<file path="src/rtl/sar_pkg.sv">
// sar_pkg: shared types and sizing helpers for the SAR ADC sequencer.
//   sar_state_t : FSM encoding (IDLE, SAMPLE, CONVERT, DONE)
//   *_DEF       : default resolution / timing parameters
//   cnt_w()     : cycle-counter width, $clog2(max(SAMPLE_CYC, SETTLE_CYC)), min 1
//   idx_w()     : bit-index width, $clog2(N), min 1
package sar_pkg;

    typedef enum logic [1:0] {IDLE, SAMPLE, CONVERT, DONE} sar_state_t;

    localparam int N_DEF          = 4;
    localparam int SAMPLE_CYC_DEF = 2;
    localparam int SETTLE_CYC_DEF = 1;

    // The counter only ever holds (cycles - 1), so $clog2(max) bits suffice.
    function automatic int cnt_w(input int sample_cyc, input int settle_cyc);
        int m;
        m = (sample_cyc > settle_cyc) ? sample_cyc : settle_cyc;
        return ($clog2(m) < 1) ? 1 : $clog2(m);
    endfunction

    function automatic int idx_w(input int n);
        return ($clog2(n) < 1) ? 1 : $clog2(n);
    endfunction

endpackage

</file>
<file path="src/rtl/sar_timer.sv">
// sar_timer: loadable down-counter shared by sample and per-bit settle timing.
//   clk, rst_n : clock, async active-low reset
//   load       : load load_val this edge (takes priority over counting)
//   load_val   : value loaded; the interval lasts load_val+1 cycles
//   tc         : count is 0 (last cycle of the interval)
//   near       : count is 1 (next cycle is the last one)
module sar_timer #(
    parameter int W = 1
) (
    input  logic         clk,
    input  logic         rst_n,
    input  logic         load,
    input  logic [W-1:0] load_val,
    output logic         tc,
    output logic         near
);

    logic [W-1:0] cnt;

    always_ff @(posedge clk or negedge rst_n) begin
        if (!rst_n)
            cnt <= '0;
        else if (load)
            cnt <= load_val;
        else if (cnt != '0)
            cnt <= cnt - 1'b1;
    end

    assign tc   = (cnt == '0);
    assign near = (cnt == W'(1));

endmodule

</file>
<file path="src/rtl/sar_controller.sv">
// sar_controller: successive-approximation sequencer (sample, then N-bit
// binary search driving the cap-DAC and strobing the comparator).
//   clk, rst_n : clock, async active-low reset
//   start      : conversion request (examined in IDLE and DONE only)
//   comp       : comparator decision, 1 keeps the trial bit
//   sample     : sample switch control
//   comp_en    : comparator strobe, last settle cycle of each bit
//   dac_code   : trial code to the cap-DAC
//   busy       : high in SAMPLE and CONVERT
//   eoc        : one-cycle end-of-conversion pulse
//   dout       : last completed result
module sar_controller
    import sar_pkg::*;
#(
    parameter int N          = N_DEF,
    parameter int SAMPLE_CYC = SAMPLE_CYC_DEF,
    parameter int SETTLE_CYC = SETTLE_CYC_DEF
) (
    input  logic         clk,
    input  logic         rst_n,
    input  logic         start,
    input  logic         comp,
    output logic         sample,
    output logic         comp_en,
    output logic [N-1:0] dac_code,
    output logic         busy,
    output logic         eoc,
    output logic [N-1:0] dout
);

    localparam int CW = cnt_w(SAMPLE_CYC, SETTLE_CYC);
    localparam int IW = idx_w(N);

    localparam logic [CW-1:0] SAMPLE_LD = CW'(SAMPLE_CYC - 1);
    localparam logic [CW-1:0] SETTLE_LD = CW'(SETTLE_CYC - 1);
    localparam logic [IW-1:0] TOP_IDX   = IW'(N - 1);
    // With one settle cycle per bit the strobe is high in every CONVERT cycle.
    localparam logic          SETTLE1   = (SETTLE_CYC == 1);

    sar_state_t    state;
    logic [IW-1:0] idx;
    logic          tmr_load;
    logic [CW-1:0] tmr_val;
    logic          tmr_tc;
    logic          tmr_near;

    sar_timer #(.W(CW)) u_timer (
        .clk      (clk),
        .rst_n    (rst_n),
        .load     (tmr_load),
        .load_val (tmr_val),
        .tc       (tmr_tc),
        .near     (tmr_near)
    );

    // Timer reloads on every interval boundary the FSM is about to cross.
    always_comb begin
        tmr_load = 1'b0;
        tmr_val  = SETTLE_LD;
        case (state)
            IDLE, DONE: if (start) begin
                tmr_load = 1'b1;
                tmr_val  = SAMPLE_LD;
            end
            SAMPLE:  tmr_load = tmr_tc;
            CONVERT: tmr_load = tmr_tc && (idx != '0);
            default: tmr_load = 1'b0;
        endcase
    end

    always_ff @(posedge clk or negedge rst_n) begin
        if (!rst_n) begin
            state    <= IDLE;
            idx      <= '0;
            sample   <= 1'b0;
            comp_en  <= 1'b0;
            dac_code <= '0;
            busy     <= 1'b0;
            eoc      <= 1'b0;
            dout     <= '0;
        end else begin
            eoc <= 1'b0;
            case (state)
                IDLE: if (start) begin
                    state    <= SAMPLE;
                    sample   <= 1'b1;
                    busy     <= 1'b1;
                    dac_code <= '0;
                end
                SAMPLE: if (tmr_tc) begin
                    state    <= CONVERT;
                    sample   <= 1'b0;
                    idx      <= TOP_IDX;
                    dac_code <= {1'b1, {(N-1){1'b0}}};
                    comp_en  <= SETTLE1;
                end
                CONVERT: begin
                    if (tmr_tc) begin
                        dac_code[idx] <= comp;
                        if (idx == '0) begin
                            state   <= DONE;
                            busy    <= 1'b0;
                            eoc     <= 1'b1;
                            comp_en <= 1'b0;
                            dout    <= {dac_code[N-1:1], comp};
                        end else begin
                            dac_code[idx - 1'b1] <= 1'b1;
                            idx                  <= idx - 1'b1;
                            comp_en              <= SETTLE1;
                        end
                    end else begin
                        // Strobe lands in the cycle where the timer reaches 0.
                        comp_en <= tmr_near;
                    end
                end
                DONE: begin
                    dac_code <= '0;
                    if (start) begin
                        state  <= SAMPLE;
                        sample <= 1'b1;
                        busy   <= 1'b1;
                    end else begin
                        state <= IDLE;
                    end
                end
                default: state <= IDLE;
            endcase
        end
    end

endmodule

</file>
<file path="config.mk">
export PLATFORM = asap7
export DESIGN_NAME = sar_controller
export DESIGN_NICKNAME = d
export VERILOG_FILES = /design/src/rtl/sar_pkg.sv /design/src/rtl/sar_timer.sv /design/src/rtl/sar_controller.sv
export SDC_FILE = /design/constraint.sdc
export NUM_CORES = 1
export LEC_CHECK = 0
export BUFFER_PORTS_ARGS = -buffer_cell BUFx4_ASAP7_75t_R
export CAP_MARGIN = 20
export CORE_ASPECT_RATIO = 0.7
export CORE_MARGIN = 1
export CORE_UTILIZATION = 55
export CORNER = TC
export DETAILED_ROUTE_END_ITERATION = 16
export PLACE_DENSITY = 0.79
export SLEW_MARGIN = 20
export SYNTH_ARGS = -nofsm -noshare
export SYNTH_HDL_FRONTEND = slang
export SYNTH_SLANG_ARGS = --single-unit
export TNS_END_PERCENT = 1
</file>
<file path="constraint.sdc">
# times in ps, capacitances in fF
create_clock -name clk -period 240 [get_ports clk]
set_input_delay 12 -clock clk [delete_from_list [all_inputs] [get_ports clk]]
set_output_delay 12 -clock clk [all_outputs]
set_load 1 [all_outputs]
</file>
## After elaboration in Yosys (flattened, before gate mapping)

Index checks and enable logic that the tools add are counted.

- Flip-flop bits (word level): 17
- Bits of input ports: 4
- Word-level logic and storage cells: 81

- Add/subtract/negate cells: 2
- $lt $le $gt $ge: 4
- Equal/unequal tests: 9
- Mux-type cells: 38
- Bitwise logic cells: 2
- Reductions and logical operators: 17

Operators with widths:

| kind | count |
|---|---|
| 1-bit two-way mux | 17 |
| 4-bit two-way mux | 4 |
| 4-bit case mux with 4 select lines | 1 |
| 2-bit two-way mux | 7 |
| 4-bit AND reduction | 3 |
| 2-bit inequality test (second input constant) | 5 |
| 3-bit AND reduction | 3 |
| 2-bit case mux with 4 select lines | 1 |
| 2-bit nonzero test | 4 |
| 2-bit by 3-bit less-than comparator with 1-bit output (second input constant) | 2 |
| 1-bit case mux with 2 select lines | 3 |
| 4-bit bitwise mux | 1 |
| 1-bit demux with 2-bit select | 2 |
| 2-bit == test (second input constant) | 2 |
| 2-bit by 1-bit >= comparator with 1-bit output (second input constant) | 2 |
| 2-bit logical NOT | 2 |
| 4-bit bitwise OR | 1 |
| 2-bit case mux with 2 select lines | 1 |
| 1-bit logical AND | 3 |
| 1-bit case mux with 3 select lines | 1 |
| 2-bit by 1-bit == test with 1-bit output (second input constant) | 1 |
| 2-bit by 1-bit inequality test with 1-bit output (second input constant) | 1 |
| 2-bit AND reduction | 1 |
| 2-bit OR reduction | 1 |
| other kinds (3) | 3 |

## Depth between registers and ports, before layout

Gate-level depths: netlist of run 1.

- Depth after elaboration: 9
- Depth in mapped cells: 6
- Mapped depth without buffers: 4

## By module

A second synthesis of run 1 with hierarchy kept.

- Cell total of the unflattened synthesis: 103
- Area total of the unflattened synthesis: 14.011 µm²

By module, submodules not included:

| module | times used | cells each | area an instance (µm²) |
|---|---|---|---|
| sar_controller | 1 | 99 | 13.399 |
| sar_timer | 1 | 4 | 0.612 |

## Least setup slack after synthesis of run 1

Ideal clock, no wire load.

- Path kind: register to register
- Start: reg state[0]
- End: reg dac_code[2]
- Arrival time: 186.7 ps
- Required time: 218.5 ps
- Path slack: 31.8 ps
- Stages on the path, launching flop included: 5
- Buffers on the path: 1
- Period minus slack after synthesis: 208.2 ps
- Path through: DFFASRHQNx1 -> BUFx6f -> OA211x2 -> NOR2x1 -> AO32x1

- Word-level cells in the longest chain between the ends: 3
- Elaborated cells on any way between the ends: 9
- Those cells by class: 6 x eq/ne; 1 x mux; 2 x reduce/logical

RTL lines:

| item | line | source |
|---|---|---|
| from (decl) | sar_controller.sv:40 | `sar_state_t state;` |
| from (signal assigned) | sar_controller.sv:73 | `state <= IDLE;` |
| from (signal assigned) | sar_controller.sv:85 | `state <= SAMPLE;` |
| from (signal assigned) | sar_controller.sv:91 | `state <= CONVERT;` |
| 2-bit == test, or another cell as far along | sar_controller.sv:83 | `case (state)` |
| 2-bit inequality test (no source line) | - |  |
| 3-bit AND reduction (no source line) | - |  |
| to (signal assigned) | sar_controller.sv:94 | `dac_code <= {1'b1, {(N-1){1'b0}}};` |
| to (signal, indexed assignment) | sar_controller.sv:99 | `dac_code[idx] <= comp;` |
| to (decl) | sar_controller.sv:25 | `output logic [N-1:0] dac_code,` |

Several ways; a longest one is shown, not always the timed one.
A chain may end at the register's enable or synchronous reset.

## Final worst setup path of run 1

- Start: reg state[0]
- End: reg dac_code[1]

Same word-level chain as after synthesis.

==> run metrics, run 1 <==
CTS root buf BUFx2; clk buf depth 2; total track usage 6.649%; vias 975; Mapped Cells 93; fin nets roughly 140; CP startpoint state[0]; I/O Pins 16; Final TNS setup 0 ps; pin count of the biggest net entering global routing 18; Final Cycle Share 95.10%; CTS hold repair buffers 4; vias in the first global route 889; WL/cell 1.472 microns; net load switching power ~180 uW; Area growth, synth to finish 25.06%; post_cts resized 0; Mean Syn Cell Area ~0.14 sq um; first-pass GRT wire length 393 microns; starting density of the core 60.71%; Internal approximately 300 uW; antenna viol nets, final 0; Peak VDD IR between 0.01 and 0.015 V; Rows 14; wire length on M3 around 110 microns; full die area 48.38 sq um; crit-path cells INVx1 -> AND3x1 -> NOR2x1 -> OAI22x1; Post-CTS Setup Bufs 0; # DRC 0; Vert. Die Dim between 6 and 7 microns; Die W around 7.9 microns; Routability Congestion roughly 0.48; worst r2r src state[0]; post-route insts no fill about 160; Pleak roughly 12 nW; Synth Register Bits 17; Tot Pwr ~490 uW; Core Region roughly 22 sq um; critical path's slowest cell DFFASRHQNx1; Unique masters post-synth 28; clock transition at the registers of the reported paths 29 ps; WL final around 230 microns; layout cell share with drive strength beyond 1 about a third; crit-path max cell delay roughly 88 ps; Clk pwr share 11.7%; Syn Std Cell Area 13.38 sq um; total placed cells including tap cells around 150; FMAX 4381 MHz; CP Launch Type flip-flop; MaxCap Viol Count 0; port bufs 15; ant diodes 0; Clock Sinks 17; worst setup path class reg2reg; CTS tree built; sequential share of the synthesized area between 40% and 50%; fin crit period approximately 230 ps; Via-to-Cell Ratio slightly above 6; H-tree Lvls 1; worst slew pin tran 73.00 ps; Clock Skews 3.643 ps; Slew HR 77.19%; setup violators final 0; combinational share of power about 53%; status completed; DRT iter0 DRCs 25; DP Wirelength between 150 and 200 microns; GRT overflow 0; WP data arrival about 250 ps; CP max FO 8; first-pass detailed-route iteration total 2; TritonCTS buffer count 3; share of power burned in registers 35.2%; M4 WL 38 microns; Power Density between 20000 and 30000 nW/um^2; Worst path top cell family by delay flip-flops; WP buf/inv 1; Slew Limit Fails 0; required time worst endpoint ~270 ps; Clk Latency, worst-skew pair roughly 45 ps; DRT M2 WL between 70 and 80 microns; Layout fillers approximately 110; Sw Ratio between 30 and 40%; synth warn 1; Crit. End Element flip-flop; hold crit path type in2async; RSZ-0062 raised after global routing false; Final Hold Fails 0
==> cells in the final DEF (no fill, tap or decap), types with 2 or more instances in the layout <==
cell / instances
AO32x1: 4
AND3x1: 5
BUFx2: 7
NAND2x1: 7
OR2x2: 2
DFFASRHQNx1: 17
NOR2x1: 2
AO21x1: 6
TIEHIx1: 17
OA211x2: 3
AND2x2: 3
OA21x2: 3
OR3x1: 5
BUFx3: 4
INVx1: 19
BUFx4: 15
==> path summary, 6_finish.rpt <==
path                       cells after the start           to  slack [ps]
max reg2reg                                    4  dac_code[1]          12
min                                            3      dout[1]           5
max in group asynchronous                      3      dout[0]         213
max                                            4  dac_code[1]          12
min in group clk                               3      dout[0]          12
min reg2reg                                    2      dout[2]          65
==> per-layer routing <==
layer,vias up,GRT usage (%),part of all wire [%]
M1,362,-,-
M7,-,0,0
M5,0,1.806,2.6
M3,91,12.18,47
M4,13,4.448,16
M6,0,0,0
M2,509,14.54,33
==> cells in the mapped netlist, drive strengths merged <==
library cell / n / area share (%)
AO22: 1 / 0.98
AO21: 7 / 4.7
OAI22: 1 / 1.1
AND2: 3 / 2.0
NOR2: 3 / 2.4
AO32: 4 / 3.5
OR4: 1 / 0.76
NOR3: 1 / 1.2
OA21: 3 / 2.3
OR3: 5 / 3.3
AOI21: 1 / 0.87
AND5: 1 / 2.2
BUF: 5 / 5.7
DFFASRHQN: 17 / 48
AND3: 5 / 3.3
OR2: 3 / 2.2
OA211: 3 / 2.6
INV: 20 / 7.0
AOI22: 1 / 1.1
TIEHI: 1 / 0.33
NAND2: 7 / 4.6
==> metrics by stage <==
stage / cell area, sq um / setup slack, ps / hold slack (ps) / util, %
2_1_floorplan: 14.08 / 31.79 / -9.163 / -
3_3_place_gp: 16.02 / 26.67 / 20.35 / 72.69
3_5_place_dp: 16.02 / 18.02 / 20.29 / 72.69
4_1_cts: 16.74 / 12.56 / 6.586 / 75.93
5_1_grt: 16.74 / 6.988 / 5.157 / 75.93
6_report: 16.74 / 11.76 / 5.423 / 75.93
==> power groups by stage <==
stage | Clock [mW] | Combinational [mW] | Sequential [mW]
5_1_grt | 0.0600 | 0.270 | 0.174
3_5_place_dp | 0 | 0.256 | 0.174
3_3_place_gp | 0 | 0.254 | 0.174
6_report | 0.0571 | 0.259 | 0.172
4_1_cts | 0.0577 | 0.259 | 0.172
2_1_floorplan | 0 | 0.210 | 0.163
==> area by class of cell <==
class,instances,area (sq um),share of cell area [%]
clock buffer,4,0.4228,2.526
multi-input combinational,50,5.205,31.10
tap,28,0.8165,4.878
sequential,17,6.444,38.50
tie,17,0.7436,4.443
timing repair buffer,23,2.172,12.98
inverter,20,0.9331,5.575
==> registers in the layout (all words and copies together), names as in the netlist <==
register	count
idx	2
sample	1
dout	4
state	2
eoc	1
comp_en	1
dac_code	4
busy	1
u_timer.near	1
==> logic make-up after synthesis <==
kind of cell / synth area share [%]
and+or+nand+nor: 21.79
buffers and inverters: 12.64
AOI/OAI and AO/OA: 17.10
DFF: 48.15
other: 0.3268
==> worst reg2reg max path, stage by stage (launching register included) <==
cell and delay [ps]:
DFFASRHQNx1 88, INVx1 32, AND3x1 44, NOR2x1 27, OAI22x1 18
(Power assumes the default switching activity.)
==> run 2: changes to the inputs <==
--- a/config.mk
+++ b/config.mk
@@ -5,6 +5,7 @@
 export SDC_FILE = /design/constraint.sdc
 export NUM_CORES = 1
 export LEC_CHECK = 0
+export ABC_AREA = 1
 export BUFFER_PORTS_ARGS = -buffer_cell BUFx4_ASAP7_75t_R
 export CAP_MARGIN = 20
 export CORE_ASPECT_RATIO = 0.7
@@ -12,7 +13,7 @@
 export CORE_UTILIZATION = 55
 export CORNER = TC
 export DETAILED_ROUTE_END_ITERATION = 16
-export PLACE_DENSITY = 0.79
+export PLACE_DENSITY = 0.78
 export SLEW_MARGIN = 20
 export SYNTH_ARGS = -nofsm -noshare
 export SYNTH_HDL_FRONTEND = slang
==> run 2 against run 1 <==
- cell count rose by 9.4%
- clock power fell by 25%
- hold slack improved by 0.51 ps
- global-route usage fell by 0.35 points
- critical endpoint is now dac_code[2]
==> run metrics, run 2 <==
status completed (unchanged); area post-placement 18.02 sq um (was 16.02 sq um); WL final 231 microns (was 234 microns); Pleak 13.21 nW (was 11.65 nW); Final Cycle Share 95.45% (was 95.10%); FF-to-FF path depth 5 (was 4); vias 957 (was 975); worst setup path end dac_code[2] (was dac_code[1]); CP Launch Type flip-flop (unchanged); CTS root buf BUFx2 (unchanged); full die area 53.05 sq um (was 48.38 sq um); DP Wirelength 189.3 microns (was 176.6 microns); CTS tree built (unchanged); worst slew pin tran 88.31 ps (was 73.00 ps); starting density of the core 56.74% (was 60.71%); worst setup path class reg2reg (unchanged); Clock Skews 3.938 ps (was 3.643 ps); area leader, netlist DFFASRHQNx1 (unchanged); GRT overflow 0 (unchanged); total placed cells including tap cells 166 (was 151); Slew HR 72.40% (was 77.19%); M2 usage 14.21% (was 14.54%); M3 Use GR 12.33% (was 12.18%); # DRC 0 (unchanged); crit-path cells NAND2x2 -> AOI21x1 -> INVx3 -> NAND2x2 -> OAI21x1 (was INVx1 -> AND3x1 -> NOR2x1 -> OAI22x1); Syn Std Cell Area 15.22 sq um (was 13.38 sq um); most frequent cell after synthesis DFFASRHQNx1 (was INVx1); most used cell, CP NAND2x2; Routability Congestion 0.4741 (was 0.4798); TritonCTS buffer count 3 (unchanged); RSZ-0062 raised after global routing false (unchanged); crit-path max cell delay 91 ps (was 88 ps); Clk Latency, worst-skew pair 45 ps (about the same); WL/cell 1.328 microns (was 1.472 microns); Final TNS setup 0 ps (unchanged); worst r2r src state[1] (was state[0]); setup violators final 0 (unchanged); Crit. End Element flip-flop (unchanged); I/O Pins 16 (unchanged); CP startpoint state[1] (was state[0]); Final Hold Fails 0 (unchanged); end of the worst register-to-register path dac_code[2] (was dac_code[1]); fin crit period 229.1 ps (was 228.2 ps); layout cell share with drive strength beyond 1 33.80% (was 32.82%); Vert. Die Dim 6.401 microns (was 6.127 microns); fraction of registers with async set/reset 100.0% (unchanged); fin nets 147 (was 136); top post-synthesis cells by count DFFASRHQNx1 (17), OAI21x1 (16), INVx1 (13) (was INVx1 (19), DFFASRHQNx1 (17), NAND2x1 (7)); top_reg_cell synth DFFASRHQNx1 (unchanged); post-route insts no fill 174 (was 159); Area growth, synth to finish 22.22% (was 25.06%); DRT iter0 DRCs 16 (was 25); final instance area 18.60 sq um (was 16.74 sq um); Slew Limit Fails 0 (unchanged); Via-to-Cell Ratio 5.500 (was 6.132); port bufs 15 (unchanged); Post-CTS Setup Bufs 0 (unchanged); critical path's slowest cell DFFASRHQNx1 (unchanged); Synth Register Bits 17 (unchanged); first-pass GRT wire length 426 microns (was 393 microns); first-pass detailed-route iteration total 4 (was 2); Area contributors post-synth DFFASRHQNx1 (42%), OAI21x1 (12%), NAND2x2 (7.7%) (was DFFASRHQNx1 (48%), INVx1 (6.2%), NAND2x1 (4.6%)); WP data arrival 257 ps (was 254 ps); Mapped Cells 104 (was 93); Peak VDD IR 0.005074 V (was 0.01124 V); most frequent cells in the layout DFFASRHQNx1 (17), TIEHIx1 (17), OAI21x1 (16), BUFx4 (15), INVx1 (13) (was INVx1 (19), DFFASRHQNx1 (17), TIEHIx1 (17), BUFx4 (15)); pin count of the biggest net entering global routing 18 (unchanged); total track usage 6.296% (was 6.649%); post_cts resized 0 (unchanged); Die W 8.287 microns (was 7.896 microns); R2R setup slack 11 ps (was 12 ps); Rows 16 (was 14); grt M4 use 2.540% (was 4.448%); Yosys top cell area share 42.34% (was 48.15%); Top Registers dac_code (4), dout (4) (unchanged); Power Density 26800 nW/um^2 (was 29150 nW/um^2); Unique masters post-synth 23 (was 28); antenna viol nets, final 0 (unchanged); clock transition at the registers of the reported paths 30 ps (was 29 ps); MaxCap Viol Count 0 (unchanged); Clock Sinks 17 (unchanged); Mean Syn Cell Area 0.1464 sq um (was 0.1439 sq um); ant diodes 0 (unchanged); hold crit path type in2async (unchanged); GR peak layer M2 (unchanged); sequential share of the synthesized area 42.34% (was 48.15%); H-tree Lvls 1 (unchanged); synth warn 1 (unchanged); FMAX 4365 MHz (was 4381 MHz); Core Region 26.83 sq um (was 22.05 sq um); CP max FO 5 (was 8); vias in the first global route 948 (was 889); required time worst endpoint 268 ps (was 266 ps); clk buf depth 2 (unchanged)
==> run 2: worst max-delay path: cells and delay by family (launching register included) <==
family | cells | cell delay [ps]
AND/OR/NAND/NOR | 2 | 56
AO/OA/AOI/OAI | 2 | 48
buffers and inverters | 1 | 17
flip-flops | 1 | 91
==> run 2: worst min-delay path by stage <==
stage	endpoint	depth (start not counted)	slack [ps]	startpoint
2_1_floorplan	busy	0	-9	rst_n
3_3_place_gp	idx[0]	1	20	rst_n
3_5_place_dp	idx[0]	1	20	rst_n
4_1_cts	idx[0]	3	6	rst_n
5_1_grt	idx[0]	3	6	rst_n
6_report	idx[0]	3	6	rst_n
==> run 2: what timing repair did <==
| action | CTS | global route |
|---|---|---|
| setup endpoints to repair | 0 | 0 |
| hold buffers | 4 | 0 |
| endpoints found under the hold margin | 20 | 0 |
==> run 2: power by group <==
part	switching [mW]	total [mW]	internal, mW
clock network	0.0256	0.0426	0.0170
registers	0.0407	0.169	0.128
logic	0.167	0.287	0.120
==> run 2: cell type report <==
| class | instances | area, sq um |
|---|---|---|
| Fill cell | 155 | 8.223 |
| Timing Repair Buffer | 22 | 2.085 |
| Inverter | 22 | 1.137 |
| Sequential cell | 17 | 6.444 |
| Clock buffer | 4 | 0.2916 |
| Tie cell | 17 | 0.7436 |
| Multi-Input combinational cell | 60 | 6.969 |
| Tap cell | 32 | 0.9331 |
==> run 2: cells by family (layout without fill, tap and decap cells) <==
group | count (synthesis) | after routing | share of synthesized area, %
AO/OA/AOI/OAI | 28 | 28 | 20.98
buffers and inverters | 26 | 48 | 11.59
flip-flops | 17 | 17 | 42.34
other | 1 | 17 | 0.2874
AND/OR/NAND/NOR | 32 | 32 | 24.81
==> run 2: metal layers <==
layer	up-vias	wire length (microns)
M2	509	87
M4	14	19
M3	53	116
M6	0	0
M7	-	0
M1	381	-
M5	0	8
==> run 2: stage by stage <==
stage / hold WS [ps] / worst slack [ps] / power (mW) / utilization (%)
after global routing: 5.704 / 2.035 / 0.5218 / 69.35
final: 5.928 / 10.91 / 0.4986 / 69.35
after detailed placement: 20.43 / 11.85 / 0.4604 / 67.17
after CTS: 6.018 / 10.98 / 0.5035 / 69.35
after floorplan: -9.163 / 23.30 / 0.4038 / -
after global placement: 20.47 / 20.07 / 0.4555 / 67.17
==> run 3: changes to the inputs <==
--- a/config.mk
+++ b/config.mk
@@ -10,10 +10,10 @@
 export CAP_MARGIN = 20
 export CORE_ASPECT_RATIO = 0.7
 export CORE_MARGIN = 1
-export CORE_UTILIZATION = 55
+export CORE_UTILIZATION = 46
 export CORNER = TC
 export DETAILED_ROUTE_END_ITERATION = 16
-export PLACE_DENSITY = 0.78
+export PLACE_DENSITY = 0.68
 export SLEW_MARGIN = 20
 export SYNTH_ARGS = -nofsm -noshare
 export SYNTH_HDL_FRONTEND = slang
==> run 3 against run 2 <==
- cell area rose by 0.55%
- largest power group unchanged
- global-route usage fell by 0.75 points
- clock skew fell by 1.9 ps
- maximum frequency barely moved
- highest routed layer unchanged
- first-iteration DRC count rose by 130%
==> run metrics, run 3 (synthesized netlist as in run 2, its figures left out) <==
worst slew pin tran 88.98 ps (was 88.31 ps); worst hold margin 5.213 ps (was 5.928 ps); WL final 237 microns (was 231 microns); CP Launch Type flip-flop (unchanged); setup violators final 0 (unchanged); vias 958 (was 957); share of power burned in registers 32.7% (was 33.8%); total track usage 5.548% (was 6.296%); Vert. Die Dim 6.813 microns (was 6.401 microns); Area growth, synth to finish 22.89% (was 22.22%); fin crit period 229.1 ps (about the same); Clock Sinks 17 (unchanged); ant diodes 0 (unchanged); first-pass detailed-route iteration total 2 (was 4); DRT M2 WL 92 microns (was 87 microns); status completed (unchanged); wire length on M3 113 microns (was 116 microns); CTS root buf BUFx2 (unchanged); Clk pwr share 11.2% (was 8.5%); Final Hold Fails 0 (unchanged); starting density of the core 48.74% (was 56.74%); Slew HR 72.19% (was 72.40%); required time worst endpoint 269 ps (was 268 ps); DP Wirelength 190.2 microns (was 189.3 microns); Die W 8.875 microns (was 8.287 microns); TritonCTS buffer count 3 (unchanged); layout cell share with drive strength beyond 1 33.33% (was 33.80%); port bufs 15 (unchanged); post_cts resized 0 (unchanged); I/O Pins 16 (unchanged); Core Region 31.23 sq um (was 26.83 sq um); RSZ-0062 raised after global routing false (unchanged); fin nets 146 (was 147); first-pass GRT wire length 413 microns (was 426 microns); Via-to-Cell Ratio 5.474 (was 5.500); # DRC 0 (unchanged); pin count of the biggest net entering global routing 18 (unchanged); MaxCap Viol Count 0 (unchanged); Clock Skews 1.989 ps (was 3.938 ps); Top Registers dac_code (4), dout (4) (unchanged); FF-to-FF path depth 6 (was 5); final design utilization 59.90% (was 69.35%); Layout fillers 181 (was 155); Final Cycle Share 95.45% (about the same); Sw Ratio 45.99% (was 46.85%); vias in the first global route 904 (was 948); final instance area 18.71 sq um (was 18.60 sq um); R2R setup slack 11 ps (about the same); CP max FO 6 (was 5); Rows 17 (was 16); full die area 60.47 sq um (was 53.05 sq um); area post-placement 17.99 sq um (was 18.02 sq um); Pleak 13.31 nW (was 13.21 nW); end of the worst register-to-register path dac_code[3] (was dac_code[2]); CTS tree built (unchanged); WP data arrival 258 ps (was 257 ps); antenna viol nets, final 0 (unchanged); FMAX 4365 MHz (about the same); worst r2r src state[1] (unchanged); GRT overflow 0 (unchanged); hold crit path type in2async (unchanged); Slew Limit Fails 0 (unchanged); WL/cell 1.354 microns (was 1.328 microns); H-tree Lvls 1 (unchanged); Internal 275.4 uW (was 265.0 uW); M4 WL 22 microns (was 19 microns); worst setup path class reg2reg (unchanged); DRT iter0 DRCs 37 (was 16); Final TNS setup 0 ps (unchanged); Routability Congestion 0.4796 (was 0.4741); clk buf depth 2 (unchanged); clock transition at the registers of the reported paths 32 ps (was 30 ps); Power Density 27260 nW/um^2 (was 26800 nW/um^2); Clk Latency, worst-skew pair 44 ps (was 45 ps); combinational share of power 56.1% (was 57.6%); Peak VDD IR 0.005083 V (was 0.005074 V); most frequent cells in the layout DFFASRHQNx1 (17), TIEHIx1 (17), OAI21x1 (16), BUFx4 (15), INVx1 (13) (unchanged); Crit. End Element flip-flop (unchanged); net load switching power 234.6 uW (was 233.6 uW)
-- run 3: cell type report --
class                           instances  area (sq um)  share of cell area (%)
Sequential cell                        17         6.444                   34.45
Timing Repair Buffer                   21         1.997                   10.68
Clock buffer                            4        0.4228                   2.260
Tie cell                               17        0.7436                   3.975
Multi-Input combinational cell         60         6.969                   37.26
Inverter                               22         1.137                   6.080
Tap cell                               34        0.9914                   5.300
-- run 3: worst max-delay path by stage --
stage	start	to	slack, ps
CTS	state[1]	dac_code[3]	10
floorplan	state[1]	dac_code[0]	23
finish	state[1]	dac_code[3]	11
global placement	state[1]	dac_code[3]	17
detailed placement	state[1]	dac_code[0]	9
global route	state[1]	dac_code[3]	4
-- run 3: stage by stage --
stage          total power [mW]  cells  setup slack (ps)
4_1_cts                  0.5149    175             9.752
2_1_floorplan            0.4038    120             23.30
5_1_grt                  0.5306    175             3.952
3_5_place_dp             0.4574    167             9.199
6_report                 0.5100    175             10.92
3_3_place_gp             0.4542    167             17.36
-- run 3: repair_timing --
item | in CTS | in global routing
setup buffers | 0 | 0
hold endpoints to repair | 20 | 0
hold buffers | 4 | 0
-- run 3: metal layers --
layer  up-vias  part of all wire [%]  global-route usage (%)
M1         379                     -                       -
M7           -                     0                       0
M6           0                     0                       0
M2         521                    39                   12.21
M5           0                   3.4                   1.855
M3          47                    48                   10.72
M4          11                   9.3                   2.404
-- run 3: worst max-delay path: stages (launching register included) --
cell and delay (ps):
DFFASRHQNx1 89, INVx3 15, NAND2x2 25, AOI21x1 37, INVx3 17, NAND2x2 14
OAI21x1 15
-- run 3: power by group through the flow --
stage	combinational (mW)	sequential, mW	clock (mW)
3_5_place_dp	0.287	0.170	0
3_3_place_gp	0.285	0.169	0
5_1_grt	0.301	0.169	0.0605
4_1_cts	0.289	0.167	0.0580
2_1_floorplan	0.247	0.157	0
6_report	0.286	0.167	0.0570
